## config.mk

```make
export PLATFORM = ihp-sg13g2
export DESIGN_NAME = pc_sequencer
export DESIGN_NICKNAME = d
export VERILOG_FILES = /design/src/rtl/pc_seq_pkg.sv /design/src/rtl/jump_target_fmt.sv /design/src/rtl/pc_sequencer.sv
export SDC_FILE = /design/constraint.sdc
export NUM_CORES = 1
export LEC_CHECK = 0
export BUFFER_PORTS_ARGS = -buffer_cell sg13g2_buf_2
export CAP_MARGIN = 20
export CORE_ASPECT_RATIO = 1.25
export CORE_UTILIZATION = 40
export CTS_BUF_LIST = sg13g2_buf_2 sg13g2_buf_4 sg13g2_buf_8
export DETAILED_ROUTE_END_ITERATION = 12
export GPL_TIMING_DRIVEN = 1
export MAX_ROUTING_LAYER = Metal4
export PLACE_DENSITY = 0.6
export SLEW_MARGIN = 5
export SYNTH_ARGS = -nofsm -noshare
export SYNTH_HDL_FRONTEND = slang
export SYNTH_SLANG_ARGS = --single-unit
```

## constraint.sdc

```tcl
create_clock -name clk -period 2.5 [get_ports clk]
set_input_delay 0.25 -clock clk [delete_from_list [all_inputs] [get_ports clk]]
set_output_delay 0.25 -clock clk [all_outputs]
set_load 0.02 [all_outputs]
```

## src/rtl/pc_seq_pkg.sv

```systemverilog
// Shared types and constants for the fetch sequencer.
package pc_seq_pkg;
  typedef enum logic [1:0] {BOOT, REQ, HOLD} state_e;
  typedef enum logic [1:0] {SEL_SEQ, SEL_BR, SEL_JMP, SEL_JR} sel_e;
  localparam logic [31:0] PC_INC = 32'd4;
endpackage

```

## src/rtl/jump_target_fmt.sv

```systemverilog
// Jump-address concatenation: keep the 256MB region of pc+4, splice in the word index.
module jump_target_fmt (
  input  logic [31:0] pc4,
  input  logic [25:0] jmp_target,
  output logic [31:0] target
);
  assign target = {pc4[31:28], jmp_target, 2'b00};
endmodule

```

## src/rtl/pc_sequencer.sv

```systemverilog
// Single-outstanding fetch controller: owns the PC, holds the fetched word for decode,
// and forms the next PC from sequential/branch/jump/jump-register sources.
module pc_sequencer
  import pc_seq_pkg::*;
#(
  parameter logic [31:0] RESET_PC = 32'h0000_0000
) (
  input  logic        clk,
  input  logic        rst_n,
  output logic        imem_req,
  output logic [31:0] imem_addr,
  input  logic        imem_ack,
  input  logic [31:0] imem_rdata,
  output logic        instr_valid,
  output logic [31:0] instr,
  output logic [31:0] instr_pc,
  input  logic        instr_ready,
  input  logic        br_taken,
  input  logic [15:0] br_offset,
  input  logic        jmp_valid,
  input  logic [25:0] jmp_target,
  input  logic        jr_valid,
  input  logic [31:0] jr_addr,
  output logic        misalign
);
  state_e      state_q, state_d;
  logic [31:0] pc_q, pc_d;
  logic [31:0] instr_q, instr_d;
  logic [31:0] instr_pc_q, instr_pc_d;
  logic        misalign_q, misalign_d;

  logic [31:0] pc4, br_tgt, jmp_tgt, next_pc;
  sel_e        sel;

  assign pc4    = pc_q + PC_INC;
  assign br_tgt = pc4 + {{14{br_offset[15]}}, br_offset, 2'b00};

  jump_target_fmt u_jfmt (
    .pc4        (pc4),
    .jmp_target (jmp_target),
    .target     (jmp_tgt)
  );

  // Fixed priority: jr > jmp > br > sequential.
  always_comb begin
    sel = SEL_SEQ;
    if (jr_valid)       sel = SEL_JR;
    else if (jmp_valid) sel = SEL_JMP;
    else if (br_taken)  sel = SEL_BR;
  end

  always_comb begin
    next_pc = pc4;
    case (sel)
      SEL_JR:  next_pc = {jr_addr[31:2], 2'b00};
      SEL_JMP: next_pc = jmp_tgt;
      SEL_BR:  next_pc = br_tgt;
      default: next_pc = pc4;
    endcase
  end

  always_comb begin
    state_d    = state_q;
    pc_d       = pc_q;
    instr_d    = instr_q;
    instr_pc_d = instr_pc_q;
    misalign_d = 1'b0;
    case (state_q)
      BOOT: state_d = REQ;
      REQ: if (imem_ack) begin
        instr_d    = imem_rdata;
        instr_pc_d = pc_q;
        state_d    = HOLD;
      end
      HOLD: if (instr_ready) begin
        pc_d       = next_pc;
        misalign_d = (sel == SEL_JR) && (jr_addr[1:0] != 2'b00);
        state_d    = REQ;
      end
      default: state_d = BOOT;
    endcase
  end

  always_ff @(posedge clk or negedge rst_n) begin
    if (!rst_n) begin
      state_q    <= BOOT;
      pc_q       <= RESET_PC;
      instr_q    <= '0;
      instr_pc_q <= '0;
      misalign_q <= 1'b0;
    end else begin
      state_q    <= state_d;
      pc_q       <= pc_d;
      instr_q    <= instr_d;
      instr_pc_q <= instr_pc_d;
      misalign_q <= misalign_d;
    end
  end

  assign imem_req    = (state_q == REQ);
  assign imem_addr   = pc_q;
  assign instr_valid = (state_q == HOLD);
  assign instr       = instr_q;
  assign instr_pc    = instr_pc_q;
  assign misalign    = misalign_q;
endmodule

```

==> impl_metrics.prom, run 1 <==
# TYPE chip_impl_metric gauge
chip_impl_metric{name="finalWorstSetupSlack",unit="ps"} 170
chip_impl_metric{name="start_util",unit=""} 0.407
chip_impl_metric{name="cts.sinks",unit=""} 95
chip_impl_metric{name="share_of_total_power_in_combinational_logic",unit=""} 0.442
chip_impl_metric{name="die-area",unit="um2"} 47000
chip_impl_metric{name="h-tree-depth",unit=""} 4
chip_impl_metric{name="fin_hold_ws",unit="ps"} 175
chip_impl_metric{name="via_count_of_the_first_global_routing_pass",unit=""} 7557
chip_impl_metric{name="critPathRequiredTime",unit="ps"} 2600
chip_impl_metric{name="slowest_delay",unit="ps"} 240
chip_impl_metric{name="layout_min_cycle_time",unit="ps"} 2330
chip_impl_metric{name="num-nets-final",unit=""} 1281
chip_impl_metric{name="final_min_period_over_clock_period",unit=""} 0.932
chip_impl_metric{name="die_w",unit="um"} 197
chip_impl_info{name="largest_area_contributor_in_the_synthesized_netlist",value="sg13g2_dfrbpq_1"} 1
chip_impl_metric{name="totalWireLength",unit="um"} 34900
chip_impl_info{name="postSynth.topFlopCell",value="sg13g2_dfrbpq_1"} 1
chip_impl_metric{name="routabilityCongestion",unit=""} 0.669
chip_impl_metric{name="min_path_cells",unit=""} 2
chip_impl_metric{name="viasPerCell",unit=""} 6.39
chip_impl_metric{name="report.final.slew_viol_count",unit=""} 0
chip_impl_metric{name="netSwitchingPower",unit="mW"} 2.59
chip_impl_metric{name="clkTransAtPathRegs",unit="ps"} 40
chip_impl_metric{name="fraction_of_final_layout_cells_with_drive_strength_greater_than_1",unit=""} 0.216
chip_impl_metric{name="tap-cell-count",unit=""} 0
chip_impl_info{name="worstSetupPathType",value="reg2reg"} 1
chip_impl_metric{name="clk_latency",unit="ps"} 240
chip_impl_metric{name="synth_sequential_area_ratio",unit=""} 0.353
chip_impl_metric{name="fin_worst_skew",unit="ps"} 8.80
chip_impl_metric{name="design.portCount",unit=""} 212
chip_impl_metric{name="seq_power_share",unit=""} 0.441
chip_impl_info{name="synth.area.top_cells",value="sg13g2_dfrbpq_1, sg13g2_mux2_1, sg13g2_o21ai_1"} 1
chip_impl_info{name="min_to",value="state_q[0]"} 1
chip_impl_metric{name="ys_ff_latch",unit=""} 95
chip_impl_metric{name="drcViolationCount",unit=""} 0
chip_impl_metric{name="area_growth",unit="%"} 17.9
chip_impl_metric{name="postRouteAntennaNets",unit=""} 0
chip_impl_metric{name="yosys_warnings",unit=""} 1
chip_impl_metric{name="detailedRoute.firstPassIterationCount",unit=""} 5
chip_impl_metric{name="tritoncts.num_buffers",unit=""} 17
chip_impl_info{name="worstSetupStartpoint",value="imem_addr[2]"} 1
chip_impl_metric{name="clockBufferDepth",unit=""} 2
chip_impl_metric{name="final.setup.tns",unit="ps"} 0
chip_impl_metric{name="dpl.hpwl",unit="um"} 28700
chip_impl_metric{name="p_per_area",unit="nW/um2"} 486
chip_impl_metric{name="share_of_the_synthesized_area_in_the_top_cell_type",unit=""} 0.353
chip_impl_info{name="cts_tree",value="built"} 1
chip_impl_info{name="rr_startpoint",value="imem_addr[2]"} 1
chip_impl_metric{name="crit_arrival",unit="ps"} 2430
chip_impl_metric{name="num_antenna_cells",unit=""} 0
chip_impl_metric{name="regToRegSetupSlack",unit="ps"} 170
chip_impl_metric{name="wire_length_of_the_first_global_routing_pass",unit="um"} 52200
chip_impl_metric{name="initialDrtViolationCount",unit=""} 413
chip_impl_metric{name="fin_total_pwr",unit="mW"} 7.57
chip_impl_metric{name="port_buffers",unit=""} 207
chip_impl_metric{name="rr_worst_depth",unit=""} 16
chip_impl_metric{name="max_cap_viol_count",unit=""} 0
chip_impl_metric{name="die_y",unit="um"} 238
chip_impl_metric{name="wl_per_instance",unit="um"} 29.9
chip_impl_metric{name="hold_violations",unit=""} 0
chip_impl_metric{name="max_fanout_violation_count",unit=""} 1
chip_impl_info{name="cpMostUsedCell",value="sg13g2_buf_2"} 1
chip_impl_metric{name="setup-violations-final",unit=""} 0
chip_impl_metric{name="rows",unit=""} 53
chip_impl_info{name="holdCritPathClass",value="in2reg"} 1
chip_impl_metric{name="grt_total_ovfl",unit=""} 0
chip_impl_metric{name="tightest_pin_transition",unit="ps"} 440
chip_impl_metric{name="core-area",unit="um2"} 32400
chip_impl_info{name="failed_checks",value="max-fanout violations"} 1
chip_impl_metric{name="post_synthesis_cell_type_count",unit=""} 37
chip_impl_metric{name="fillers",unit=""} 1994
chip_impl_info{name="setup.worst_path.start_class",value="flop"} 1
chip_impl_metric{name="number_of_antenna_violations_at_the_first_check_in_global_routing",unit=""} 0
chip_impl_info{name="critical-path-slowest-cell",value="sg13g2_or4_1"} 1
chip_impl_metric{name="grt_max_degree",unit=""} 17
chip_impl_metric{name="timing.max_slew.rel_slack",unit=""} 0.825
chip_impl_metric{name="pre_cts_slack",unit="ps"} 117
chip_impl_info{name="clockRootBuffer",value="sg13g2_buf_8"} 1
chip_impl_metric{name="cell_internal_pwr",unit="mW"} 4.98
chip_impl_metric{name="routed-via-count",unit=""} 7457
chip_impl_info{name="worst_setup_path_end_kind",value="flop"} 1
chip_impl_metric{name="switching_share",unit=""} 0.342
chip_impl_metric{name="fmaxAchievable",unit="MHz"} 429
chip_impl_metric{name="total_leakage_power",unit="nW"} 1130
chip_impl_info{name="min-delay-start",value="imem_ack"} 1
chip_impl_metric{name="maximum_fanout_count_along_the_critical_path",unit=""} 7
chip_impl_metric{name="syn_inst",unit=""} 905
chip_impl_info{name="timing.critical_path.cells",value="buf_2, nor2_1, a21oi_1, or4_1, a221oi_1, buf_2, buf_1, buf_1, o21ai_1, buf_2, nand4_1, nand3_1, or3_1, nand3_1, mux2_1, a221oi_1"} 1
chip_impl_metric{name="power.ir.vdd_worst",unit="V"} 0.00724
chip_impl_metric{name="grt.total_usage",unit=""} 0.133
chip_impl_metric{name="netlist_area",unit="um2"} 13200
chip_impl_info{name="status",value="finished, violations left"} 1
chip_impl_metric{name="post_synth.cell_area_avg",unit="um2"} 14.6
chip_impl_metric{name="clock_power_share",unit=""} 0.118
chip_impl_info{name="terminus_of_the_critical_flop_to_flop_path",value="imem_addr[13]"} 1
[per-layer routing]
metal | global-route usage | wire length (um) | vias up
Metal5 | - | 0 | -
Metal4 | 0.00361 | 1320 | 0
Metal3 | 0.161 | 16200 | 215
Metal2 | 0.229 | 17400 | 3461
Metal1 | - | - | 3781
[power groups by stage]
stage          Combinational [mW]  Sequential, mW  Clock (mW)
2_1_floorplan                1.95            3.61           0
3_3_place_gp                 3.29            3.34           0
3_5_place_dp                 3.30            3.36           0
4_1_cts                      3.32            3.34       0.914
5_1_grt                      3.64            3.40       0.975
6_report                     3.34            3.34       0.890
[how the worst max path moves through the flow]
stage                               end  slack (ps)  depth (start not counted)
final                     imem_addr[13]         170                         16
after global placement    imem_addr[26]         170                         12
after CTS                 imem_addr[27]         110                         13
after global routing      imem_addr[22]          -8                         14
after floorplan           imem_addr[26]         230                         15
after detailed placement  imem_addr[31]         120                         12
[placed cells by master, fill, tap and decap left out, types with 24 or more instances in the layout]
cell type        instances
sg13g2_a21oi_1          51
sg13g2_a22oi_1          32
sg13g2_and2_1           36
sg13g2_buf_1           118
sg13g2_buf_2           224
sg13g2_dfrbpq_1         95
sg13g2_inv_1            38
sg13g2_mux2_1           71
sg13g2_nand2_1          69
sg13g2_nand3_1          34
sg13g2_nand4_1          25
sg13g2_nor2_1           53
sg13g2_nor3_1           24
sg13g2_o21ai_1          85
sg13g2_xnor2_1          35
[synthesized netlist by cell type (14+ instances only)]
library cell	instances
sg13g2_a21o_1	22
sg13g2_a21oi_1	51
sg13g2_a221oi_1	23
sg13g2_a22oi_1	32
sg13g2_and2_1	36
sg13g2_buf_1	73
sg13g2_buf_2	15
sg13g2_dfrbpq_1	95
sg13g2_inv_1	37
sg13g2_mux2_1	71
sg13g2_nand2_1	69
sg13g2_nand3_1	34
sg13g2_nand3b_1	14
sg13g2_nand4_1	25
sg13g2_nor2_1	53
sg13g2_nor3_1	24
sg13g2_o21ai_1	85
sg13g2_or2_1	16
sg13g2_xnor2_1	35
[cell families (layout without fill, tap and decap cells)]
family / after synthesis / after routing / synth area share
DFF: 95 / 95 / 0.353
buffers and inverters: 139 / 398 / 0.0896
AOI/OAI and AO/OA: 215 / 215 / 0.168
and+or+nand+nor: 337 / 337 / 0.239
muxes: 72 / 72 / 0.0991
other: 1 / 4 / 0.000550
xor gates and xnor gates: 46 / 46 / 0.0506
[registers in the layout, summed over array words and instances (netlist names)]
register   count
instr         32
imem_addr     30
instr_pc      30
state_q        2
misalign       1
[critical path, delay by kind of cell, from the launching register on]
family / cells / cell delay [ps]
and+or+nand+nor: 6 / 770
buffers and inverters: 5 / 560
DFF: 1 / 200
AOI/OAI and AO/OA: 4 / 530
muxes: 1 / 160
[timing repair]
| item | in CTS | in global routing |
|---|---|---|
| endpoints found under the setup margin | 0 | 13 |
| hold buffers | 0 | 0 |
| resized for setup | 0 | 3 |
| setup buffers | 0 | 11 |
[per-stage QoR]
step           std cells  utilization  area [um2]
2_1_floorplan        908            -       13200
3_3_place_gp        1138        0.465       15100
3_5_place_dp        1138        0.465       15100
4_1_cts             1156        0.477       15500
5_1_grt             1167        0.480       15600
6_report            1167        0.480       15600
[layout make-up]
cell class              instances  area, um2  area share
tie cells                       4       29.0     0.00187
repair buffers                343       2910       0.187
multi-input cells             670       7360       0.473
flip-flops and latches         95       4650       0.299
inverters                      37        201      0.0129
clock buffers                  17        401      0.0258
clock inverters                 1       5.44    0.000350
Note: power is estimated with default switching activity, not from simulation.
==> run 2, diff against run 1 <==
- PLACE_DENSITY: 0.6 -> default
- SYNTH_HIERARCHICAL: default -> 1
==> impl_metrics.prom, run 2 <==
# TYPE chip_impl_metric gauge
chip_impl_metric{name="fmaxAchievable",unit="MHz"} 422
chip_impl_metric{name="fin_total_pwr",unit="mW"} 8.11
chip_impl_metric{name="number_of_antenna_violations_at_the_first_check_in_global_routing",unit=""} 0
chip_impl_info{name="timing.critical_path.max_delay_family",value="simple AND/OR/NAND/NOR gates"} 1
chip_impl_metric{name="design.portCount",unit=""} 212
chip_impl_metric{name="final_cell_count_no_fill",unit=""} 1242
chip_impl_info{name="failed_checks",value="max-fanout violations"} 1
chip_impl_info{name="worst_setup_path_end_kind",value="flop"} 1
chip_impl_metric{name="grt_max_degree",unit=""} 17
chip_impl_metric{name="final_min_period_over_clock_period",unit=""} 0.948
chip_impl_info{name="layout.cells.most_common",value="sg13g2_buf_2"} 1
chip_impl_metric{name="setup-violations-final",unit=""} 0
chip_impl_metric{name="h-tree-depth",unit=""} 4
chip_impl_metric{name="die-area",unit="um2"} 48600
chip_impl_metric{name="start_util",unit=""} 0.407
chip_impl_metric{name="p_per_area",unit="nW/um2"} 499
chip_impl_metric{name="port_buffers",unit=""} 211
chip_impl_metric{name="num-nets-final",unit=""} 1344
chip_impl_metric{name="dpl.hpwl",unit="um"} 31000
chip_impl_metric{name="rows",unit=""} 54
chip_impl_metric{name="postRouteAntennaNets",unit=""} 0
chip_impl_metric{name="totalWireLength",unit="um"} 37600
chip_impl_metric{name="report.final.slew_viol_count",unit=""} 0
chip_impl_metric{name="detailedRoute.firstPassIterationCount",unit=""} 5
chip_impl_info{name="timing.critical_path.cells",value="nand4_1, buf_2, nor4_2, buf_1, nand4_1, buf_2, nor2_2, and3_1, buf_1, xnor2_1, inv_1, and4_1, nand3_1, mux2_1, mux2_1, nand2_1"} 1
chip_impl_metric{name="fin_worst_skew",unit="ps"} 17.9
chip_impl_metric{name="maximum_fanout_count_along_the_critical_path",unit=""} 8
chip_impl_metric{name="cts.sinks",unit=""} 99
chip_impl_metric{name="grt.total_usage",unit=""} 0.139
chip_impl_metric{name="routabilityCongestion",unit=""} 0.642
chip_impl_metric{name="path_buf_inv",unit=""} 5
chip_impl_metric{name="die_w",unit="um"} 201
chip_impl_metric{name="utilization",unit=""} 0.482
chip_impl_metric{name="clk_latency",unit="ps"} 250
chip_impl_info{name="unrepaired_setup_endpoints_after_global_routing",value="true"} 1
chip_impl_metric{name="grt_total_ovfl",unit=""} 0
chip_impl_metric{name="tritoncts.num_buffers",unit=""} 17
chip_impl_info{name="cts_tree",value="built"} 1
chip_impl_metric{name="fin_hold_ws",unit="ps"} 191
chip_impl_metric{name="yosys_warnings",unit=""} 4
chip_impl_metric{name="crit_arrival",unit="ps"} 2510
chip_impl_metric{name="timing.max_slew.rel_slack",unit=""} 0.819
chip_impl_metric{name="via_count_of_the_first_global_routing_pass",unit=""} 7739
chip_impl_info{name="worstSetupPathType",value="reg2reg"} 1
chip_impl_info{name="clockRootBuffer",value="sg13g2_buf_8"} 1
chip_impl_metric{name="slowest_delay",unit="ps"} 230
chip_impl_metric{name="post_synth.cell_area_avg",unit="um2"} 14.1
chip_impl_metric{name="clockBufferDepth",unit=""} 2
chip_impl_metric{name="tightest_pin_transition",unit="ps"} 454
chip_impl_metric{name="max_fanout_violation_count",unit=""} 1
chip_impl_metric{name="initialDrtViolationCount",unit=""} 602
chip_impl_info{name="status",value="finished, violations left"} 1
chip_impl_info{name="holdCritPathClass",value="in2reg"} 1
chip_impl_info{name="min-delay-start",value="instr_ready"} 1
chip_impl_metric{name="total_leakage_power",unit="nW"} 1160
chip_impl_metric{name="dp_cells",unit=""} 1204
chip_impl_info{name="worstSetupStartpoint",value="imem_addr[5]"} 1
chip_impl_metric{name="wl_per_instance",unit="um"} 30.2
chip_impl_metric{name="power.ir.vdd_worst",unit="V"} 0.00620
chip_impl_info{name="setup.worst_path.start_class",value="flop"} 1
chip_impl_info{name="critical-path-slowest-cell",value="sg13g2_dfrbpq_1"} 1
chip_impl_metric{name="max_cap_viol_count",unit=""} 0
chip_impl_metric{name="tap-cell-count",unit=""} 0
chip_impl_metric{name="area_growth",unit="%"} 18.4
chip_impl_metric{name="num_antenna_cells",unit=""} 0
chip_impl_metric{name="hold_violations",unit=""} 0
chip_impl_metric{name="layout_min_cycle_time",unit="ps"} 2370
chip_impl_metric{name="netlist_area",unit="um2"} 13700
chip_impl_metric{name="viasPerCell",unit=""} 6.29
chip_impl_metric{name="core-area",unit="um2"} 33700
chip_impl_metric{name="drcViolationCount",unit=""} 0
chip_impl_metric{name="die_y",unit="um"} 242
chip_impl_metric{name="critPathRequiredTime",unit="ps"} 2630
chip_impl_metric{name="fraction_of_final_layout_cells_with_drive_strength_greater_than_1",unit=""} 0.205
chip_impl_metric{name="syn_inst",unit=""} 975
chip_impl_metric{name="wire_length_of_the_first_global_routing_pass",unit="um"} 55500
chip_impl_metric{name="routed-via-count",unit=""} 7818
chip_impl_info{name="layout_common_cells",value="sg13g2_buf_2, sg13g2_buf_1, sg13g2_dfrbpq_1, sg13g2_o21ai_1, sg13g2_nand2_1"} 1
chip_impl_info{name="rr_startpoint",value="imem_addr[5]"} 1
chip_impl_metric{name="clkTransAtPathRegs",unit="ps"} 40
run 2: cell type report:
class	instances	area [um2]
Fill cell	2095	17500
Multi-Input combinational cell	704	7620
Sequential cell	99	4850
Timing Repair Buffer	369	3080
Clock buffer	17	401
Inverter	38	210
Clock inverter	13	70.8
Tie cell	2	14.5
run 2: repair_timing:
| item | 4_1_cts | 5_1_grt |
|---|---|---|
| hold buffers | 0 | 0 |
| setup endpoints to repair | 0 | 17 |
| hold endpoints to repair | 0 | 0 |
| setup buffers | 0 | 8 |
| resized for setup | 0 | 16 |
run 2: worst paths after layout:
path / depth (start not counted) / end / slack (ps)
setup / recovery: 16 / imem_addr[30] / 130
hold / removal: 2 / state_q[1] / 190
setup reg to reg: 16 / imem_addr[30] / 130
hold reg to reg: 2 / instr_pc[17] / 290
max in group asynchronous: 4 / instr[19] / 1550
min in group asynchronous: 1 / instr[10] / 250
run 2: layer usage:
| metal | wire (um) | GRT usage | up-vias |
|---|---|---|---|
| Metal5 | 0 | - | - |
| Metal4 | 1850 | 0.00136 | 0 |
| Metal3 | 16200 | 0.152 | 258 |
| Metal2 | 19500 | 0.259 | 3606 |
| Metal1 | - | - | 3954 |
run 2: per-stage QoR:
step	worst slack [ps]	TNS [ps]	cell area (um2)
after floorplan	185	0	13700
after global placement	97.2	0	15700
after detailed placement	87.6	0	15700
after CTS	74.4	0	16100
after global routing	-19.1	-26.7	16300
final	130	0	16300
run 2: power by group:
| group | internal [mW] | switching, mW |
|---|---|---|
| combinational | 1.56 | 2.07 |
| clock | 0.512 | 0.456 |
| sequential | 3.15 | 0.354 |
==> run 3, diff against run 2 <==
- CTS_BUF_LIST: sg13g2_buf_2 sg13g2_buf_4 sg13g2_buf_8 -> sg13g2_buf_4
==> impl_metrics.prom, run 3 (same netlist as run 2, synthesis figures left out) <==
# TYPE chip_impl_metric gauge
chip_impl_metric{name="grt_total_ovfl",unit=""} 0
chip_impl_metric{name="tap-cell-count",unit=""} 0
chip_impl_metric{name="grt_max_degree",unit=""} 17
chip_impl_info{name="clockRootBuffer",value="sg13g2_buf_4"} 1
chip_impl_metric{name="regToRegSetupSlack",unit="ps"} 130
chip_impl_metric{name="crit_arrival",unit="ps"} 2550
chip_impl_metric{name="final.setup.tns",unit="ps"} 0
chip_impl_metric{name="detailedRoute.firstPassIterationCount",unit=""} 5
chip_impl_metric{name="num_antenna_cells",unit=""} 0
chip_impl_metric{name="area_growth",unit="%"} 17.5
chip_impl_metric{name="final_cell_count_no_fill",unit=""} 1243
chip_impl_info{name="rr_startpoint",value="imem_addr[7]"} 1
chip_impl_info{name="min-delay-start",value="instr_ready"} 1
chip_impl_metric{name="fraction_of_final_layout_cells_with_drive_strength_greater_than_1",unit=""} 0.209
chip_impl_info{name="failed_checks",value="max-fanout violations"} 1
chip_impl_metric{name="routabilityCongestion",unit=""} 0.642
chip_impl_metric{name="viasPerCell",unit=""} 6.37
chip_impl_info{name="worst_setup_path_end_kind",value="flop"} 1
chip_impl_metric{name="clockBufferDepth",unit=""} 2
chip_impl_metric{name="postRouteAntennaNets",unit=""} 0
chip_impl_metric{name="critPathRequiredTime",unit="ps"} 2680
chip_impl_metric{name="hold_violations",unit=""} 0
chip_impl_metric{name="total_leakage_power",unit="nW"} 1160
chip_impl_metric{name="via_count_of_the_first_global_routing_pass",unit=""} 7741
chip_impl_metric{name="rows",unit=""} 54
chip_impl_metric{name="metal4_wirelength",unit="um"} 1690
chip_impl_info{name="layout_common_cells",value="sg13g2_buf_2, sg13g2_buf_1, sg13g2_dfrbpq_1, sg13g2_o21ai_1, sg13g2_nand2_1"} 1
chip_impl_info{name="worstSetupStartpoint",value="imem_addr[7]"} 1
chip_impl_metric{name="final_min_period_over_clock_period",unit=""} 0.949
chip_impl_metric{name="layout_min_cycle_time",unit="ps"} 2370
chip_impl_metric{name="die_w",unit="um"} 201
chip_impl_metric{name="finish.instance_area",unit="um2"} 16100
chip_impl_metric{name="max_fanout_violation_count",unit=""} 1
chip_impl_metric{name="tightest_pin_transition",unit="ps"} 487
chip_impl_info{name="worstSetupPathType",value="reg2reg"} 1
chip_impl_metric{name="setup-violations-final",unit=""} 0
chip_impl_metric{name="cts.sinks",unit=""} 99
chip_impl_metric{name="fin_hold_ws",unit="ps"} 120
chip_impl_metric{name="num-nets-final",unit=""} 1345
chip_impl_metric{name="tritoncts.num_buffers",unit=""} 17
chip_impl_metric{name="start_util",unit=""} 0.407
chip_impl_metric{name="die_y",unit="um"} 242
chip_impl_metric{name="timing.max_slew.rel_slack",unit=""} 0.806
chip_impl_metric{name="grt.total_usage",unit=""} 0.139
chip_impl_metric{name="port_buffers",unit=""} 211
chip_impl_metric{name="number_of_antenna_violations_at_the_first_check_in_global_routing",unit=""} 0
chip_impl_metric{name="clkTransAtPathRegs",unit="ps"} 60
chip_impl_metric{name="initialDrtViolationCount",unit=""} 602
chip_impl_metric{name="drcViolationCount",unit=""} 0
chip_impl_metric{name="maximum_fanout_count_along_the_critical_path",unit=""} 6
chip_impl_metric{name="report.final.slew_viol_count",unit=""} 0
chip_impl_metric{name="wire_length_of_the_first_global_routing_pass",unit="um"} 55600
chip_impl_metric{name="wl_per_instance",unit="um"} 30.4
chip_impl_metric{name="routed-via-count",unit=""} 7924
chip_impl_metric{name="totalWireLength",unit="um"} 37800
chip_impl_metric{name="dpl.hpwl",unit="um"} 31000
chip_impl_metric{name="power.ir.vdd_worst",unit="V"} 0.00669
chip_impl_info{name="holdCritPathClass",value="in2reg"} 1
chip_impl_metric{name="h-tree-depth",unit=""} 4
chip_impl_metric{name="dpl-instance-area",unit="um2"} 15700
chip_impl_metric{name="die-area",unit="um2"} 48600
chip_impl_info{name="status",value="finished, violations left"} 1
chip_impl_metric{name="core-area",unit="um2"} 33700
chip_impl_metric{name="clk_latency",unit="ps"} 320
chip_impl_metric{name="dp_cells",unit=""} 1204
chip_impl_info{name="layout.cells.most_common",value="sg13g2_buf_2"} 1
chip_impl_metric{name="metal3WireLength",unit="um"} 16300
chip_impl_metric{name="p_per_area",unit="nW/um2"} 485
chip_impl_metric{name="fmaxAchievable",unit="MHz"} 421
chip_impl_metric{name="design.portCount",unit=""} 212
chip_impl_metric{name="max_cap_viol_count",unit=""} 0
chip_impl_metric{name="drt-metal2-wl",unit="um"} 19800
chip_impl_info{name="setup.worst_path.start_class",value="flop"} 1
chip_impl_info{name="cts_tree",value="built"} 1
chip_impl_metric{name="fin_worst_skew",unit="ps"} 16.1
chip_impl_metric{name="fin_total_pwr",unit="mW"} 7.82
-- run 3: worst paths after layout --
path | cells after the start | end
worst max-delay path | 15 | imem_addr[29]
worst min-delay path | 2 | state_q[1]
worst max register to register | 15 | imem_addr[29]
worst min register to register | 2 | instr_pc[17]
max in group asynchronous | 4 | instr[29]
min in group asynchronous | 1 | instr[10]
-- run 3: per-stage QoR --
stage	utilization	setup slack (ps)
6_report	0.478	127
2_1_floorplan	-	185
3_3_place_gp	0.465	97.2
3_5_place_dp	0.465	87.6
4_1_cts	0.474	56.7
5_1_grt	0.478	-33.8
-- run 3: critical path: stages (launching register included) --
cell and delay [ps]:
sg13g2_dfrbpq_1 210, sg13g2_nand4_1 180, sg13g2_buf_2 140, sg13g2_nor4_2 210, sg13g2_buf_2 160, sg13g2_nor3_1 60
sg13g2_nand3b_1 110, sg13g2_a21o_1 160, sg13g2_nor3_1 130, sg13g2_o21ai_1 90, sg13g2_buf_2 100, sg13g2_a221oi_1 230
sg13g2_nand2b_2 170, sg13g2_a22oi_1 80, sg13g2_xor2_1 120, sg13g2_o21ai_1 90
-- run 3: layout make-up --
| cell class | instances | area (um2) |
|---|---|---|
| fill | 2105 | 17600 |
| clock buffer | 17 | 247 |
| timing repair buffer | 370 | 3100 |
| tie | 2 | 14.5 |
| multi-input combinational | 704 | 7630 |
| inverter | 38 | 210 |
| clock inverter | 13 | 70.8 |
| sequential | 99 | 4860 |
-- run 3: repair_timing --
action | in CTS | in global routing
gates resized for setup | 0 | 23
hold endpoints to repair | 0 | 0
setup buffers | 0 | 9
hold buffers | 0 | 0
setup endpoints to repair | 0 | 17
-- run 3: per-layer routing --
| metal | vias up | part of all wire | track usage |
|---|---|---|---|
| Metal1 | 3954 | - | - |
| Metal2 | 3718 | 0.52 | 0.259 |
| Metal3 | 252 | 0.43 | 0.152 |
| Metal4 | 0 | 0.045 | 0.00163 |
| Metal5 | - | 0 | - |
-- run 3: power breakdown --
part,total (mW),internal (mW),switching [mW]
Sequential,3.50,3.14,0.354
Combinational,3.65,1.57,2.08
Clock,0.676,0.265,0.410
